`config.mk`:
```
export PLATFORM = asap7
export DESIGN_NAME = conv_col_sched_flat
export DESIGN_NICKNAME = d
export VERILOG_FILES = /design/src/rtl/conv_col_sched_pkg.sv /design/src/rtl/conv_col_sched_if.sv /design/src/rtl/conv_col_sched_counter.sv /design/src/rtl/conv_col_sched.sv /design/src/flat_wrapper.sv
export SDC_FILE = /design/constraint.sdc
export NUM_CORES = 1
export LEC_CHECK = 0
export ABC_AREA = 1
export BUFFER_PORTS_ARGS = -buffer_cell BUFx2_ASAP7_75t_R
export CORE_MARGIN = 1
export CORE_UTILIZATION = 55
export CORNER = BC
export DETAILED_ROUTE_END_ITERATION = 12
export PLACE_DENSITY_LB_ADDON = 0.15
export SLEW_MARGIN = 15
export SYNTH_ARGS = -nofsm -noshare
export SYNTH_HDL_FRONTEND = slang
export SYNTH_SLANG_ARGS = --single-unit
```
`constraint.sdc`:
```
# times in ps, capacitances in fF
create_clock -name i_clk -period 300 [get_ports i_clk]
set_input_delay 0 -clock i_clk [delete_from_list [all_inputs] [get_ports i_clk]]
set_output_delay 0 -clock i_clk [all_outputs]
set_load 0.5 [all_outputs]
```
`src/rtl/conv_col_sched_pkg.sv`:
```
// Shared state encoding, default sizes and width helper for the conv_col_sched slice.
// Optional build macro used elsewhere in this slice: CONV_COL_SCHED_ABORT_EN.
package conv_sched_pkg;

    localparam int BIT_WIDTH_DEF     = 8;
    localparam int NO_COL_KERNEL_DEF = 5;
    localparam int PIX_CNT_W_DEF     = 8;

    typedef enum logic [1:0] {
        IDLE   = 2'd0,
        LOAD_W = 2'd1,
        STREAM = 2'd2,
        DONE   = 2'd3
    } sched_state_e;

    // A single-column kernel still needs a 1-bit index port.
    function automatic int kcol_w(input int n_col);
        return (n_col > 1) ? $clog2(n_col) : 1;
    endfunction

    localparam int KCOL_W_DEF = kcol_w(NO_COL_KERNEL_DEF);

endpackage

```
`src/rtl/conv_col_sched_if.sv`:
```
// Bus bundle between conv_col_sched and its weight buffer, pixel source and multi_mul.
// Optional build macro affecting the scheduler (not this bundle): CONV_COL_SCHED_ABORT_EN.
interface conv_col_sched_if #(
    parameter int BIT_WIDTH     = 8,
    parameter int NO_COL_KERNEL = 5
);

    localparam int KCOL_W = conv_sched_pkg::kcol_w(NO_COL_KERNEL);
    localparam int WCOL_W = BIT_WIDTH * NO_COL_KERNEL;

    // Handshakes: weight fetch completes on the edge where o_wgt_req and i_wgt_vld are both
    // high (request and address held until then); a pixel transfers on the edge where
    // i_pix_vld and o_pix_rdy are both high, and o_pix_rdy follows i_mm_ready combinationally.
    logic              o_wgt_req;
    logic [KCOL_W-1:0] o_wgt_addr;
    logic              i_wgt_vld;
    logic [WCOL_W-1:0] i_wgt_data;

    logic                 i_pix_vld;
    logic [BIT_WIDTH-1:0] i_pix_data;
    logic                 o_pix_rdy;

    logic                 i_mm_ready;
    logic [WCOL_W-1:0]    o_weight_col;
    logic [BIT_WIDTH-1:0] o_pix_feature_map;
    logic                 o_enable_colw;
    logic                 o_enable_colip;

    modport master (
        output o_wgt_req, o_wgt_addr,
        input  i_wgt_vld, i_wgt_data,
        input  i_pix_vld, i_pix_data,
        output o_pix_rdy,
        input  i_mm_ready,
        output o_weight_col, o_pix_feature_map, o_enable_colw, o_enable_colip
    );

    modport slave (
        input  o_wgt_req, o_wgt_addr,
        output i_wgt_vld, i_wgt_data,
        output i_pix_vld, i_pix_data,
        input  o_pix_rdy,
        output i_mm_ready,
        input  o_weight_col, o_pix_feature_map, o_enable_colw, o_enable_colip
    );

endinterface

```
`src/rtl/conv_col_sched_counter.sv`:
```
// Kernel-column index plus per-column pixel counter, with end-of-column and last-column flags.
// Optional build macro used by the parent scheduler: CONV_COL_SCHED_ABORT_EN.
module col_pix_counter #(
    parameter int KCOL_W        = 3,
    parameter int PIX_CNT_W     = 8,
    parameter int NO_COL_KERNEL = 5
) (
    input  logic                 i_clk,
    input  logic                 i_rst_n,
    input  logic                 i_col_clr,
    input  logic                 i_col_inc,
    input  logic                 i_pix_clr,
    input  logic                 i_pix_inc,
    input  logic [PIX_CNT_W-1:0] i_npix,
    output logic [KCOL_W-1:0]    o_kcol,
    output logic                 o_col_end,
    output logic                 o_last_col
);

    localparam logic [PIX_CNT_W-1:0] PIX_ONE  = PIX_CNT_W'(1);
    localparam logic [KCOL_W-1:0]    KCOL_ONE = KCOL_W'(1);
    localparam logic [KCOL_W-1:0]    KCOL_MAX = KCOL_W'(NO_COL_KERNEL - 1);

    logic [PIX_CNT_W-1:0] pix_cnt_q;
    logic [KCOL_W-1:0]    kcol_q;

    always_ff @(posedge i_clk) begin
        if (!i_rst_n) begin
            kcol_q    <= '0;
            pix_cnt_q <= '0;
        end else begin
            if (i_col_clr) begin
                kcol_q <= '0;
            end else if (i_col_inc) begin
                kcol_q <= kcol_q + KCOL_ONE;
            end
            if (i_pix_clr) begin
                pix_cnt_q <= '0;
            end else if (i_pix_inc) begin
                pix_cnt_q <= pix_cnt_q + PIX_ONE;
            end
        end
    end

    // Compare against npix-1 so the maximum npix never needs a wider counter.
    assign o_col_end  = (pix_cnt_q == (i_npix - PIX_ONE));
    assign o_last_col = (kcol_q == KCOL_MAX);
    assign o_kcol     = kcol_q;

endmodule

```
`src/rtl/conv_col_sched.sv`:
```
// Per-job sequencer: fetches each kernel column's weights into multi_mul, then streams npix pixels.
// Optional build macro CONV_COL_SCHED_ABORT_EN adds an i_abort input that returns to idle.
module conv_col_sched
    import conv_sched_pkg::*;
#(
    parameter int BIT_WIDTH     = BIT_WIDTH_DEF,
    parameter int NO_COL_KERNEL = NO_COL_KERNEL_DEF,
    parameter int PIX_CNT_W     = PIX_CNT_W_DEF
) (
    input  logic                              i_clk,
    input  logic                              i_rst_n,
    input  logic                              i_start,
    input  logic [PIX_CNT_W-1:0]              i_cfg_npix,
`ifdef CONV_COL_SCHED_ABORT_EN
    input  logic                              i_abort,
`endif
    output logic                              o_busy,
    output logic                              o_done,
    output logic [kcol_w(NO_COL_KERNEL)-1:0]  o_kercol_idx,
    output logic [1:0]                        o_dbg_state,
    conv_col_sched_if.master                  bus
);

    localparam int KCOL_W = kcol_w(NO_COL_KERNEL);
    localparam int WCOL_W = BIT_WIDTH * NO_COL_KERNEL;

    localparam logic [1:0] S_IDLE   = 2'(IDLE);
    localparam logic [1:0] S_LOAD_W = 2'(LOAD_W);
    localparam logic [1:0] S_STREAM = 2'(STREAM);
    localparam logic [1:0] S_DONE   = 2'(DONE);

    logic [1:0]           state_q;
    logic [1:0]           state_d;
    logic [PIX_CNT_W-1:0] npix_q;
    logic [WCOL_W-1:0]    weight_col_q;
    logic [BIT_WIDTH-1:0] pix_q;
    logic                 en_colw_q;
    logic                 en_colip_q;

    logic              abort_w;
    logic              start_acc;
    logic              wgt_take;
    logic              pix_rdy;
    logic              fire;
    logic              col_end;
    logic              last_col;
    logic              col_inc;
    logic [KCOL_W-1:0] kcol;

`ifdef CONV_COL_SCHED_ABORT_EN
    assign abort_w = i_abort & (state_q != S_IDLE);
`else
    assign abort_w = 1'b0;
`endif

    // An aborting cycle neither completes a fetch nor accepts a pixel.
    assign start_acc = (state_q == S_IDLE) & i_start;
    assign wgt_take  = (state_q == S_LOAD_W) & bus.i_wgt_vld & ~abort_w;
    assign pix_rdy   = (state_q == S_STREAM) & bus.i_mm_ready & ~abort_w;
    assign fire      = pix_rdy & bus.i_pix_vld;
    assign col_inc   = fire & col_end & ~last_col;

    col_pix_counter #(
        .KCOL_W        (KCOL_W),
        .PIX_CNT_W     (PIX_CNT_W),
        .NO_COL_KERNEL (NO_COL_KERNEL)
    ) u_cnt (
        .i_clk      (i_clk),
        .i_rst_n    (i_rst_n),
        .i_col_clr  (start_acc),
        .i_col_inc  (col_inc),
        .i_pix_clr  (wgt_take | start_acc),
        .i_pix_inc  (fire),
        .i_npix     (npix_q),
        .o_kcol     (kcol),
        .o_col_end  (col_end),
        .o_last_col (last_col)
    );

    always_comb begin
        state_d = state_q;
        if (abort_w) begin
            state_d = S_IDLE;
        end else begin
            case (state_q)
                S_IDLE: begin
                    if (i_start) begin
                        state_d = (i_cfg_npix != '0) ? S_LOAD_W : S_DONE;
                    end
                end
                S_LOAD_W: begin
                    if (wgt_take) begin
                        state_d = S_STREAM;
                    end
                end
                S_STREAM: begin
                    if (fire && col_end) begin
                        state_d = last_col ? S_DONE : S_LOAD_W;
                    end
                end
                S_DONE: begin
                    state_d = S_IDLE;
                end
                default: begin
                    state_d = S_IDLE;
                end
            endcase
        end
    end

    always_ff @(posedge i_clk) begin
        if (!i_rst_n) begin
            state_q      <= S_IDLE;
            npix_q       <= '0;
            weight_col_q <= '0;
            pix_q        <= '0;
            en_colw_q    <= 1'b0;
            en_colip_q   <= 1'b0;
        end else begin
            state_q    <= state_d;
            en_colw_q  <= wgt_take;
            en_colip_q <= fire;
            if (start_acc) begin
                npix_q <= i_cfg_npix;
            end
            if (wgt_take) begin
                weight_col_q <= bus.i_wgt_data;
            end
            if (fire) begin
                pix_q <= bus.i_pix_data;
            end
        end
    end

    assign bus.o_wgt_req         = (state_q == S_LOAD_W);
    assign bus.o_wgt_addr        = kcol;
    assign bus.o_pix_rdy         = pix_rdy;
    assign bus.o_weight_col      = weight_col_q;
    assign bus.o_pix_feature_map = pix_q;
    assign bus.o_enable_colw     = en_colw_q;
    assign bus.o_enable_colip    = en_colip_q;

    assign o_busy       = (state_q != S_IDLE);
    assign o_done       = (state_q == S_DONE);
    assign o_kercol_idx = kcol;
    assign o_dbg_state  = state_q;

endmodule

```
`src/flat_wrapper.sv`:
```
// flat-port wrapper written by rule: the top's interface ports become plain ports
module conv_col_sched_flat import conv_sched_pkg::*;
#(
    parameter int BIT_WIDTH     = BIT_WIDTH_DEF,
    parameter int NO_COL_KERNEL = NO_COL_KERNEL_DEF,
    parameter int PIX_CNT_W     = PIX_CNT_W_DEF
)
  (i_clk, i_rst_n, i_start, i_cfg_npix, o_busy, o_done, o_kercol_idx, o_dbg_state, bus_o_wgt_req, bus_o_wgt_addr, bus_i_wgt_vld, bus_i_wgt_data, bus_i_pix_vld, bus_i_pix_data, bus_o_pix_rdy, bus_i_mm_ready, bus_o_weight_col, bus_o_pix_feature_map, bus_o_enable_colw, bus_o_enable_colip);
  conv_col_sched_if #(.BIT_WIDTH(BIT_WIDTH), .NO_COL_KERNEL(NO_COL_KERNEL)) bus_i ();
  input  logic i_clk;
  input  logic i_rst_n;
  input  logic i_start;
  input  logic [PIX_CNT_W-1:0] i_cfg_npix;
  output logic o_busy;
  output logic o_done;
  output logic [kcol_w(NO_COL_KERNEL)-1:0] o_kercol_idx;
  output logic [1:0] o_dbg_state;
  output wire logic [$bits(bus_i.o_wgt_req)-1:0] bus_o_wgt_req;
  output wire logic [$bits(bus_i.o_wgt_addr)-1:0] bus_o_wgt_addr;
  input wire logic [$bits(bus_i.i_wgt_vld)-1:0] bus_i_wgt_vld;
  input wire logic [$bits(bus_i.i_wgt_data)-1:0] bus_i_wgt_data;
  input wire logic [$bits(bus_i.i_pix_vld)-1:0] bus_i_pix_vld;
  input wire logic [$bits(bus_i.i_pix_data)-1:0] bus_i_pix_data;
  output wire logic [$bits(bus_i.o_pix_rdy)-1:0] bus_o_pix_rdy;
  input wire logic [$bits(bus_i.i_mm_ready)-1:0] bus_i_mm_ready;
  output wire logic [$bits(bus_i.o_weight_col)-1:0] bus_o_weight_col;
  output wire logic [$bits(bus_i.o_pix_feature_map)-1:0] bus_o_pix_feature_map;
  output wire logic [$bits(bus_i.o_enable_colw)-1:0] bus_o_enable_colw;
  output wire logic [$bits(bus_i.o_enable_colip)-1:0] bus_o_enable_colip;
  assign bus_o_wgt_req = bus_i.o_wgt_req;
  assign bus_o_wgt_addr = bus_i.o_wgt_addr;
  assign bus_i.i_wgt_vld = bus_i_wgt_vld;
  assign bus_i.i_wgt_data = bus_i_wgt_data;
  assign bus_i.i_pix_vld = bus_i_pix_vld;
  assign bus_i.i_pix_data = bus_i_pix_data;
  assign bus_o_pix_rdy = bus_i.o_pix_rdy;
  assign bus_i.i_mm_ready = bus_i_mm_ready;
  assign bus_o_weight_col = bus_i.o_weight_col;
  assign bus_o_pix_feature_map = bus_i.o_pix_feature_map;
  assign bus_o_enable_colw = bus_i.o_enable_colw;
  assign bus_o_enable_colip = bus_i.o_enable_colip;
  conv_col_sched #(.BIT_WIDTH(BIT_WIDTH), .NO_COL_KERNEL(NO_COL_KERNEL), .PIX_CNT_W(PIX_CNT_W)) u_core (.i_clk(i_clk), .i_rst_n(i_rst_n), .i_start(i_start), .i_cfg_npix(i_cfg_npix), .o_busy(o_busy), .o_done(o_done), .o_kercol_idx(o_kercol_idx), .o_dbg_state(o_dbg_state), .bus(bus_i));
endmodule
```
==> results of run 1 <==
[layer usage]
metal	vias up	wire length, um	track usage, %
M1	1824	-	-
M2	2378	454	21.6
M3	371	764	23.2
M4	86	141	3.47
M5	0	79	4.02
M6	0	0	0
M7	-	0	0
[cells in the mapped netlist]
master    instances  area, sq um
INVx1            71         3.11
BUFx6f            2        0.292
AND3x4            2        0.408
NOR2x2            7         1.02
AOI21x1          11         1.28
OR2x2             1       0.0875
NAND3x1           1        0.160
AND3x1            5        0.437
AND5x1            1        0.117
NAND3x2           3        0.875
DFFHQNx1         71         20.7
OR4x1             2        0.204
INVx5             1        0.102
XOR2x1            1        0.175
NOR2x1           18         1.57
NAND2x2           3        0.437
XNOR2x1           1        0.175
BUFx2            19         1.39
OA211x2          40         4.67
AND2x4            1        0.146
XOR2x2            4        0.642
AND2x2            5        0.437
BUFx4f            1        0.117
OA21x2           34         3.47
NAND2x1          57         4.99
OAI21x1          10         1.17
AO21x1            7        0.612
NOR3x1            4        0.642
INVx2             5        0.292
[area by class of cell]
class	count	area [sq um]
clock buffers	12	1.76
clock inverters	4	0.350
fillers	326	11.8
inverters	77	3.50
multi-input cells	218	23.7
flip-flops and latches	71	20.7
well taps	68	1.98
repair buffers	310	23.0
[final timing paths]
path	start	endpoint	slack (ps)	depth (start not counted)
setup / recovery	u_core.o_dbg_state[1]$_SDFFE_PN0P_	u_core.bus.o_weight_col[26]$_SDFFE_PN0P_	57	7
hold / removal	i_rst_n	u_core.bus.o_enable_colw$_SDFF_PN0_	0.7	5
setup reg to reg	u_core.o_dbg_state[1]$_SDFFE_PN0P_	u_core.bus.o_weight_col[26]$_SDFFE_PN0P_	57	7
hold reg to reg	u_core.u_cnt.o_kcol[2]$_SDFFE_PP0P_	u_core.u_cnt.o_kcol[2]$_SDFFE_PP0P_	53	2
[stage by stage]
step                instances  area, sq um  hold slack (ps)  worst slack, ps
global placement          559         59.4             17.2             80.9
finish                    760         75.0            0.654             56.9
global route              760         75.0           -0.401             59.6
detailed placement        559         59.4             17.4             75.8
floorplan                 388         49.7             5.57              107
CTS                       692         70.0            -30.3             76.1
[cells by family (layout without fill, tap and decap cells)]
| kind of cell | after synthesis | count (layout) | synth area share [%] |
|---|---|---|---|
| and+or+nand+nor | 110 | 110 | 23.2 |
| AOI/OAI and AO/OA | 102 | 102 | 22.5 |
| buffers and inverters | 99 | 403 | 10.6 |
| DFF | 71 | 71 | 41.6 |
| xor gates and xnor gates | 6 | 6 | 1.99 |
[worst reg2reg max path: cells and delay by family (launching register included)]
kind	cells	stage delay [ps]
buffers and inverters	3	59
AO/OA/AOI/OAI	1	23
flip-flops	1	61
AND/OR/NAND/NOR	3	93
[repair_timing]
action                                 CTS  global route
hold buffers                           117            68
resized for setup                        0             0
endpoints found under the hold margin   62            33
setup buffers                            0             0
[power breakdown]
group	internal [mW]	switching, mW
Clock	0.161	0.147
Sequential	0.414	0.0380
Combinational	0.189	0.150
[registers in the layout, indices dropped and copies added (netlist names)]
signal,flops
u_core.u_cnt.o_kcol,3
u_core.bus.o_enable_colw,1
u_core.bus.o_pix_feature_map,8
u_core.o_dbg_state,2
u_core.bus.o_enable_colip,1
u_core.u_cnt.pix_cnt_q,8
u_core.npix_q,8
u_core.bus.o_weight_col,40
==> impl_summary.md, run 1 <==
Timing
Setup violations remaining at the end of the flow were counted as 0. The final count of hold timing violations is 0. Setup repair after global routing left no endpoint under its margin. The worst pin sits at a relative slew slack of 65.5%. The worst-case clock skew is 4.51 ps. The maximum clock frequency is 4110 MHz. In the final timing run, aggregate negative setup slack is 0 ps. The smallest clock period supported by the final layout is computed as 243 ps. The final cycle utilization of the critical path is ~81%.

The slew of the pin with the lowest slew margin is 110 ps. The number of slew-limit violations in the final report was 0.

Logic synthesis
The cell area that synthesis handed to floorplanning was about 50 sq um. For this run, the number of Yosys warnings is 1. The synthesized instance count is 388. In this run the mean area of a mapped cell was 0.128 sq um. The number of storage elements in the synthesis netlist is 71. Counting distinct cell types in the post-synthesis netlist gives 29.

After synthesis, flip-flops and latches occupy between 40% and 50% of the total area. The number of nets in the synthesized netlist is between 400 and 500.

Layout
The number of antenna repair diodes is 0. The post-synthesis to final-layout area growth is 50.8%. The post-route core utilization is 86.5%. The library cells used most frequently in the layout, excluding fill and tap cells, are BUFx2, INVx1, DFFHQNx1, NAND2x1, OA211x2.

At the end of the flow, the number of nets in the layout was 749. The most common cell after layout, fill and taps aside is BUFx2. The layout cell share with drive strength beyond 1 is between 60% and 70%.

GRT
The global-route wire length before repair is 1880 um. In the global route stage, overall resource usage came out at 10.8%. The via count of the first global-routing pass is ~4200.

The maximum number of pins on one net before global-route repair is 70. The total grt overflow is 0.

Clocking
For this design, the sink count on the clock tree is 71. After clock tree synthesis, the clock-pin slew on the worst setup and hold paths is 30 ps. The number of clock buffers inserted by TritonCTS is 9.

In this run the number of H-tree levels came out at 3. The clock tree root driver cell is BUFx2. The clock insertion delay at the later pin of the skew report is 48 ps.

The TritonCTS clock tree is done. The worst-case clock buffer depth is 2.

Worst setup path
Together, buffers and inverters on the worst path number 3. Traced cell by cell, the critical path runs through INVx5, NOR2x2, NAND2x2, BUFx24, NAND2x1, OA211x2, BUFx2. At the worst endpoint, the required time is 341 ps. The kind of end point of the critical path is a flip-flop. In this design, the stage delay of the slowest critical-path cell is ~60 ps. The cell family with the largest share of critical-path delay is flip-flops. The standard cell with the maximum stage delay on the critical path is DFFHQNx1. The worst setup path is launched from a flip-flop.

The largest driver fanout on the critical path is roughly 70. The critical path in this run is classified as flip-flop to flip-flop. STA puts the critical path data arrival time at 284 ps.

Run
The max capacitance violation total is 0.

Route
After detailed routing, the number of vias per cell comes to a little over 6. The final routed DRC violation total is 0. For this block, the initial DRC count from the detailed router was 101. The number of optimization iterations in the first detailed-route pass is 4. Dividing the detail-routed wire length by the instance count gives 1.89 um. The total wire length after detailed routing is 1440 um. In this run the remaining antenna-violating nets after routing total 0.

The detailed router placed 4659 vias in this run.

Placement
The placed wire-length estimate after detailed placement is 750 um. The count of buffers from port buffering is between 100 and 150. The weighted congestion reported at the end of routability-driven placement is 0.539.

Floorplan
The floorplan step set the die height to 11.5 um. In this run the horizontal extent of the chip is 11.5 um. approximately 120 I/O pins were placed. The initial utilization of the core area, before any placement, comes to 57.3%. After floorplanning, the core was divided into 34 placement rows. The die covers 132 sq um. The core region is 86.8 sq um.

Power
The worst-case IR drop observed on VDD is about 6.7 mV. The total power after layout is 1.10 mW. Summed over all cells, the static leakage comes to 47.6 nW. Dividing total power by cell area gives a power density of 14700 mW/mm^2.

Outcome
The run finished with clean final reports.

Worst hold path
The worst hold path belongs to the class input pin to flip-flop.
No activity file was read; power rests on OpenSTA's default activity.
==> run 2: changes to the inputs <==
--- a/config.mk
+++ b/config.mk
@@ -8,7 +8,7 @@
 export ABC_AREA = 1
 export BUFFER_PORTS_ARGS = -buffer_cell BUFx2_ASAP7_75t_R
 export CORE_MARGIN = 1
-export CORE_UTILIZATION = 55
+export CORE_UTILIZATION = 47
 export CORNER = BC
 export DETAILED_ROUTE_END_ITERATION = 12
 export PLACE_DENSITY_LB_ADDON = 0.15
==> constraint.sdc (replaced) <==
# times in ps, capacitances in fF
create_clock -name i_clk -period 210 [get_ports i_clk]
set_input_delay 0 -clock i_clk [delete_from_list [all_inputs] [get_ports i_clk]]
set_output_delay 0 -clock i_clk [all_outputs]
set_load 0.5 [all_outputs]
==> run 2 against run 1 <==
Against the previous run: power rose by 38%; utilization fell by 12 points; first-iteration DRC count fell by 52%; register-to-register slack got worse by 45 ps; die area rose by 14%; cell count rose by 2.0%; maximum frequency rose by 22%; design area rose by 0.76%; critical path depth rose by 3; via count fell by 6.2%.
==> impl_summary.md, run 2 (synthesis gave the netlist of run 1 again) <==
Power
The share of total power in sequential cells is 41.5% (+0.4 points). The relative contribution of the clock network to total power was 26.2% (-1.8 points). The internal power component is 1.09 mW (+42%). The switching power is 437 uW (+30%).

The power density relative to cell area was 20200 mW/mm^2 (+37%). The leakage power of the design is 47.7 nW (+0.19%). The switching share of total power came to 28.7% (-1.8 points). The maximum vdd ir drop is 7.17 mV (+6.8%). The total power after layout is 1.52 mW (+38%). The share of total power in combinational logic is 32.2% (+1.3 points).

Floorplan
The die width is 12.3 um (+6.8%). The height of the die came to 12.3 um (+6.8%). The die outline area is 151 sq um (+14%). The placeable core area came to 102 sq um (+18%).

The floorplan row count came to 37 (+8.8%). The I/O pin total was 124 (unchanged). The initial core utilization is 48.8% (-8.5 points).

Clocking
The worst-case clock buffer depth was 2 (unchanged). The CTS sink count was 71 (unchanged). The clock tree root driver cell is BUFx2.

The quantity of gates resized following cts is 0 (unchanged). TritonCTS built the clock tree. The clock slew at the register clock pins of the worst setup and hold paths was 24 ps (-5 ps). The number of clock buffers inserted by TritonCTS is 9 (unchanged). The number of H-tree levels was 3 (unchanged). The clock insertion delay at the later pin of the skew report is 46 ps (-2 ps).

Run
The max capacitance violation total is 0 (unchanged).

Timing
The worst slew slack as a fraction of its limit is 72.3% (+6.8 points). The number of slew-limit violations in the final report is 0 (unchanged). The sum of negative setup slack was 0 ps (unchanged).

The worst-case clock skew is 4.06 ps (-0.447 ps). The final cycle utilization of the critical path came to 94.6% (+14 points). The count of final setup violators came to 0 (unchanged). Setup repair after global routing left no endpoint under its margin. The slew of the pin with the lowest slew margin came to 88.5 ps (-21.9 ps). The final count of hold timing violations is 0 (unchanged).

The worst hold slack is 3.17 ps (+2.52 ps). The maximum clock frequency is 5040 MHz (+22%). The clock period minus worst slack was 199 ps (-44.5 ps). The post-route worst setup slack is 11.4 ps (-45.5 ps).

Placement
The number of placed instances with taps included is 575 (+2.9%). The pre-CTS setup slack is 8.94 ps (-66.9 ps). The placed wire-length estimate after detailed placement is 750 um (about the same). The placed standard-cell area is 60.2 sq um (+1.4%). The weighted congestion reported at the end of routability-driven placement was 0.559 (+3.8%). The count of buffers from port buffering is 123 (unchanged).

Route
The total wire length after detailed routing was 1170 um (-19%). The ratio of routed vias to standard cells is 5.64 (-8.1%). The per-cell routed wire length is 1.51 um (-20%).

The number of nets with antenna violations after routing is 0 (unchanged). The final routed DRC violation total was 0 (unchanged). The vias after detailed routing is 4368 (-6.2%).

The number of DRC markers in iteration 0 is 48 (-52%). The number of optimization iterations in the first detailed-route pass is 3 (-1).

Worst setup path
The depth of the most critical reg-to-reg path is 10 (+3). The startpoint-to-endpoint class of the critical path is flip-flop to flip-flop. The delay of the slowest cell on the worst path is 56 ps (-5 ps). Traced cell by cell, the critical path runs through INVx1, NOR2x2, OAI21x1, NAND2x1, NAND2x1, NOR2x2, NAND3x2, INVx2, OA21x2, NOR2x2. The critical path data required time came to 249 ps (-92 ps). The worst setup path is launched from a flip-flop. The data arrival time of the critical path was 237 ps (-47 ps). The kind of end point of the critical path is a flip-flop. The standard cell with the maximum stage delay on the critical path is DFFHQNx1. The largest driver fanout on the critical path was 6 (-91%). The cell that appears most often on the critical path is NOR2x2.

Layout
In the layout the commonest cells are BUFx2, INVx1, DFFHQNx1, NAND2x1, OA211x2. The post-route standard cell area excluding fillers is 75.6 sq um (+0.76%). The post-layout instance count excluding filler cells is 775 (+2.0%). The area growth from synthesis to layout is 52.0%. The post-route core utilization is 74.1% (-12 points). The number of flip-flops under the largest register name is 40 (unchanged). The layout filler cell count is 509 (+56%).

The net count reported at finish is 758 (+1.2%). The number of antenna repair diodes was 0 (unchanged). The layout cell share with drive strength beyond 1 is 62.9% (+0.48 points). The most common cell after layout, fill and taps aside is BUFx2.

GRT
The total grt overflow is 0 (unchanged). The total global routing track utilization is 8.90% (-1.9 points). The via count of the first global-routing pass is 4119 (-1.5%). The global-route wire length before repair was 1750 um (-7.2%). The maximum number of pins on one net before global-route repair is 55 (-21%).

Worst hold path
The class of the tightest hold or removal check is input pin to flip-flop. The number of instances on the worst hold path is 5 (unchanged).

Outcome
The flow ran to the end, and the final reports show no timing, DRC or antenna violations.
==> run 2: cell types whose count changed in the layout (fill, tap and decap cells not counted), sizes merged <==
cell  before  now
BUF      322  335
INV       81   77
==> run 2: cell type report <==
type,instances,area [sq um],share of cell area (%)
multi-input cells,218,23.7,31.4
repair buffers,319,23.5,31.2
flip-flops and latches,71,20.7,27.4
inverters,77,3.50,4.63
well taps,74,2.16,2.86
clock buffers,16,1.94,2.57
==> run 2: final timing paths <==
kind	from	end	slack (ps)
setup / recovery	u_core.npix_q[2]$_SDFFE_PN0P_	u_core.u_cnt.o_kcol[0]$_SDFFE_PP0P_	11
hold / removal	bus_i_pix_data[6]	u_core.bus.o_pix_feature_map[6]$_SDFFE_PN0P_	3
setup reg to reg	u_core.npix_q[2]$_SDFFE_PN0P_	u_core.u_cnt.o_kcol[0]$_SDFFE_PP0P_	11
hold reg to reg	u_core.u_cnt.o_kcol[2]$_SDFFE_PP0P_	u_core.u_cnt.o_kcol[2]$_SDFFE_PP0P_	53
==> run 2: routing by layer <==
layer	up-vias	wire [um]	part of all wire [%]	GRT usage [%]
M3	219	579	50	17.1
M2	2237	435	37	19.0
M4	69	92	7.9	3.00
M1	1843	-	-	-
M7	-	0	0	0
M5	0	62	5.3	4.67
M6	0	0	0	0
==> run 2: power by group through the flow <==
stage | Clock, mW | Sequential [mW] | Combinational, mW
final | 0.400 | 0.633 | 0.491
after floorplan | 0 | 0.648 | 0.289
after global routing | 0.419 | 0.636 | 0.514
after CTS | 0.403 | 0.633 | 0.453
after detailed placement | 0 | 0.653 | 0.387
after global placement | 0 | 0.652 | 0.384
==> run 2: timing repair <==
item / CTS / global route
setup buffers: 0 / 0
hold buffers: 120 / 64
endpoints found under the hold margin: 62 / 30
==> run 2: critical path, delay by kind of cell, from the launching register on <==
family,cells,cell delay (ps)
AND/OR/NAND/NOR,6,75
flip-flops,1,56
buffers and inverters,2,35
AO/OA/AOI/OAI,2,24
==> run 3: changes to the inputs <==
--- a/config.mk
+++ b/config.mk
@@ -5,10 +5,10 @@
 export SDC_FILE = /design/constraint.sdc
 export NUM_CORES = 1
 export LEC_CHECK = 0
-export ABC_AREA = 1
+export ABC_AREA = 0
 export BUFFER_PORTS_ARGS = -buffer_cell BUFx2_ASAP7_75t_R
 export CORE_MARGIN = 1
-export CORE_UTILIZATION = 47
+export CORE_UTILIZATION = 46
 export CORNER = BC
 export DETAILED_ROUTE_END_ITERATION = 12
 export PLACE_DENSITY_LB_ADDON = 0.15
==> run 3 against run 2 <==
Against the previous run: the run now ends with setup timing unresolved; register-to-register slack got worse by 12 ps; sequential share of layout area is 1.2 points higher; via count rose by 3.0%; clock-buffer cell count is 1 lower; wire length is 4.1% higher; critical path type unchanged.
==> impl_summary.md, run 3 <==
Floorplan
The die outline area is 145 sq um (-4.2%). The floorplan row count came to 36 (-2.7%). The initial core utilization came to 47.6% (-1.2 points). The I/O pin total is 124 (unchanged). The die width is 12.0 um (-2.1%). The placeable core area is 97.1 sq um (-4.8%).

The height of the die is 12.0 um (-2.1%).

Route
The final routed DRC violation total is 0 (unchanged). The vias after detailed routing is 4500 (+3.0%). The total wire length after detailed routing came to 1220 um (+4.1%). The number of optimization iterations in the first detailed-route pass came to 2 (-1). The per-cell routed wire length is 1.64 um (+8.6%). The number of DRC markers in iteration 0 is 120 (+150%). The number of nets with antenna violations after routing is 0 (unchanged). The ratio of routed vias to standard cells is 6.06 (+7.5%).

Worst setup path
The largest driver fanout on the critical path is 4 (-2). The worst setup path is captured at a flip-flop. The critical path data required time came to 249 ps (about the same). The startpoint-to-endpoint class of the critical path is flip-flop to flip-flop. STA classifies the critical path startpoint as a flip-flop. The data arrival time of the critical path came to 250 ps (+12 ps).

Worst hold path
The class of the tightest hold or removal check is input pin to flip-flop.

Power
The power density relative to cell area is 25500 mW/mm^2 (+27%). The maximum vdd ir drop is 8.44 mV (+18%). The total power after layout was 1.85 mW (+21%).

The leakage power of the design is 47.1 nW (-1.2%).

Timing
The worst-case clock skew is 4.34 ps (+0.273 ps). The sum of negative setup slack is -0.737 ps (-0.737 ps). The slew of the pin with the lowest slew margin came to 90.4 ps (+1.90 ps). The worst hold slack is 1.93 ps (-1.24 ps). The final cycle utilization of the critical path was 100% (+5.8 points).

The maximum clock frequency was 4750 MHz (-5.8%). The clock period minus worst slack is 211 ps (+12.1 ps). The post-route worst setup slack is -0.737 ps (-12.1 ps).

The worst slew slack as a fraction of its limit was 71.7% (-0.59 points). Setup repair after global routing could not meet its margin everywhere. The count of final setup violators was 1 (+1).

The final count of hold timing violations is 0 (unchanged). The number of slew-limit violations in the final report is 0 (unchanged).

Placement
The placed wire-length estimate after detailed placement is 743 um (-0.85%). The count of buffers from port buffering is 123 (unchanged). The weighted congestion reported at the end of routability-driven placement is 0.526 (-5.8%). The placed standard-cell area came to 57.4 sq um (-4.6%). The number of placed instances with taps included was 549 (-4.5%). The pre-CTS setup slack is -5.31 ps (-14.2 ps).

Layout
The library cell used most frequently in the layout, excluding fill and tap cells, is BUFx2. The net count reported at finish is 729 (-3.8%). The post-route core utilization came to 74.7% (+0.55 points). The post-route standard cell area excluding fillers is 72.5 sq um (-4.1%). The layout cell share with drive strength beyond 1 is 63.9% (+1.0 points). The number of flip-flops under the largest register name was 40 (unchanged).

The layout filler cell count is 497 (-2.4%). The top cell types in the final layout, fill and taps aside, are BUFx2, DFFHQNx1, INVx1, OA211x2, AO21x1. The number of antenna repair diodes is 0 (unchanged). The post-synthesis to final-layout area growth is 56.8%.

The post-layout instance count excluding filler cells was 743 (-4.1%).

Logic synthesis
The net count after synthesis is 422 (-6.2%). The count of warnings emitted by yosys was 1 (unchanged). The share of the yosys chip area belonging to registers is 44.8% (+3.1 points). The number of storage elements in the synthesis netlist came to 71 (unchanged). The most repeated cell in the gate-level netlist after synthesis is DFFHQNx1. By count the netlist is led by DFFHQNx1, INVx1, OA211x2. The share of synthesized flip-flops with an asynchronous set or reset came to 0% (unchanged).

The average footprint of a synthesized cell came to 0.128 sq um (+0.22%). The most area-hungry cell type in the Yosys netlist is DFFHQNx1. The unique cell type count in the Yosys netlist came to 29 (unchanged). In the synthesized netlist the dominant register cell turns out to be DFFHQNx1. The synthesized instance count is 360 (-7.2%). By area the synthesized netlist is led by DFFHQNx1, OA211x2, AO21x1.

The synthesized cell area is 46.2 sq um (-7.0%). The portion of synthesized cell area occupied by the leading cell type is 44.8% (+3.1 points).

Clocking
The number of clock buffers inserted by TritonCTS is 9 (unchanged). TritonCTS built the clock tree. The CTS sink count is 71 (unchanged).

The clock slew at the register clock pins of the worst setup and hold paths is 26 ps (+2 ps). The clock tree root driver cell is BUFx2. The quantity of gates resized following cts is 0 (unchanged).

The number of H-tree levels is 3 (unchanged). The worst-case clock buffer depth was 2 (unchanged). The clock insertion delay at the later pin of the skew report is 47 ps (about the same).

Outcome
The run finished, with violations left. The checks that failed: setup timing.

GRT
The total global routing track utilization came to 9.70% (+0.80 points). The via count of the first global-routing pass is 4120 (+0.024%). The maximum number of pins on one net before global-route repair came to 48 (-13%). The global-route wire length before repair came to 1860 um (+6.4%). The total grt overflow was 0 (unchanged).

Run
The max capacitance violation total is 0 (unchanged).
## run 3: cell count changes after synthesis, sizes merged, moves of 8 or more
cell	delta
OA21	-30
NOR2	-22
AOI21	-9
NAND2	-37
INV	-13
OA211	+19
OR2	+8
AO21	+38
## run 3: power breakdown
part | leakage [nW] | switching, mW | internal [mW] | total, mW
sequential | 11.7 | 0.0414 | 0.648 | 0.689
clock | 1.66 | 0.181 | 0.234 | 0.414
combinational | 33.8 | 0.313 | 0.432 | 0.745
total | 47.1 | 0.535 | 1.31 | 1.85
## run 3: cell type report
class                   count  area, sq um  share of cell area, %
inverters                  64         2.87                   3.96
well taps                  72         2.10                   2.90
repair buffers            323         24.0                   33.1
multi-input cells         198         20.8                   28.7
clock buffers              15         1.98                   2.73
flip-flops and latches     71         20.7                   28.6
## run 3: path summary, 6_finish.rpt
check / from / end / slack, ps / cells past startpoint
hold reg to reg: u_core.u_cnt.o_kcol[1]$_SDFFE_PP0P_ / u_core.u_cnt.o_kcol[1]$_SDFFE_PP0P_ / 51 / 2
hold / removal: i_start / u_core.u_cnt.o_kcol[0]$_SDFFE_PP0P_ / 2 / 5
setup / recovery: u_core.npix_q[2]$_SDFFE_PN0P_ / u_core.u_cnt.o_kcol[2]$_SDFFE_PP0P_ / -0.7 / 6
setup reg to reg: u_core.npix_q[2]$_SDFFE_PN0P_ / u_core.u_cnt.o_kcol[2]$_SDFFE_PP0P_ / -0.7 / 6
## run 3: metal layers
layer	up-vias	global-route usage, %	wire length, um
M1	1836	-	-
M2	2309	22.1	461
M3	285	17.8	562
M4	70	3.42	128
M5	0	4.46	65
M6	0	0	0
M7	-	0	0
## run 3: what timing repair did
action | in CTS | in global routing
setup buffers | 3 | 1
pin swaps | 5 | 6
hold buffers | 114 | 61
hold endpoints to repair | 67 | 27
setup endpoints to repair | 1 | 3
## run 3: critical path, cell delays in order (launching register included)
cell	delay [ps]
DFFHQNx1	51
XNOR2x2	29
OR3x1	20
OA211x2	28
OR5x1	40
OAI21x1	11
AND4x2	25
## run 3: kinds of logic after synthesis
group / share of synthesized area [%]
AND/OR/NAND/NOR: 13.8
buffers and inverters: 10.6
XOR/XNOR: 2.78
AO/OA/AOI/OAI: 28.0
flip-flops: 44.8
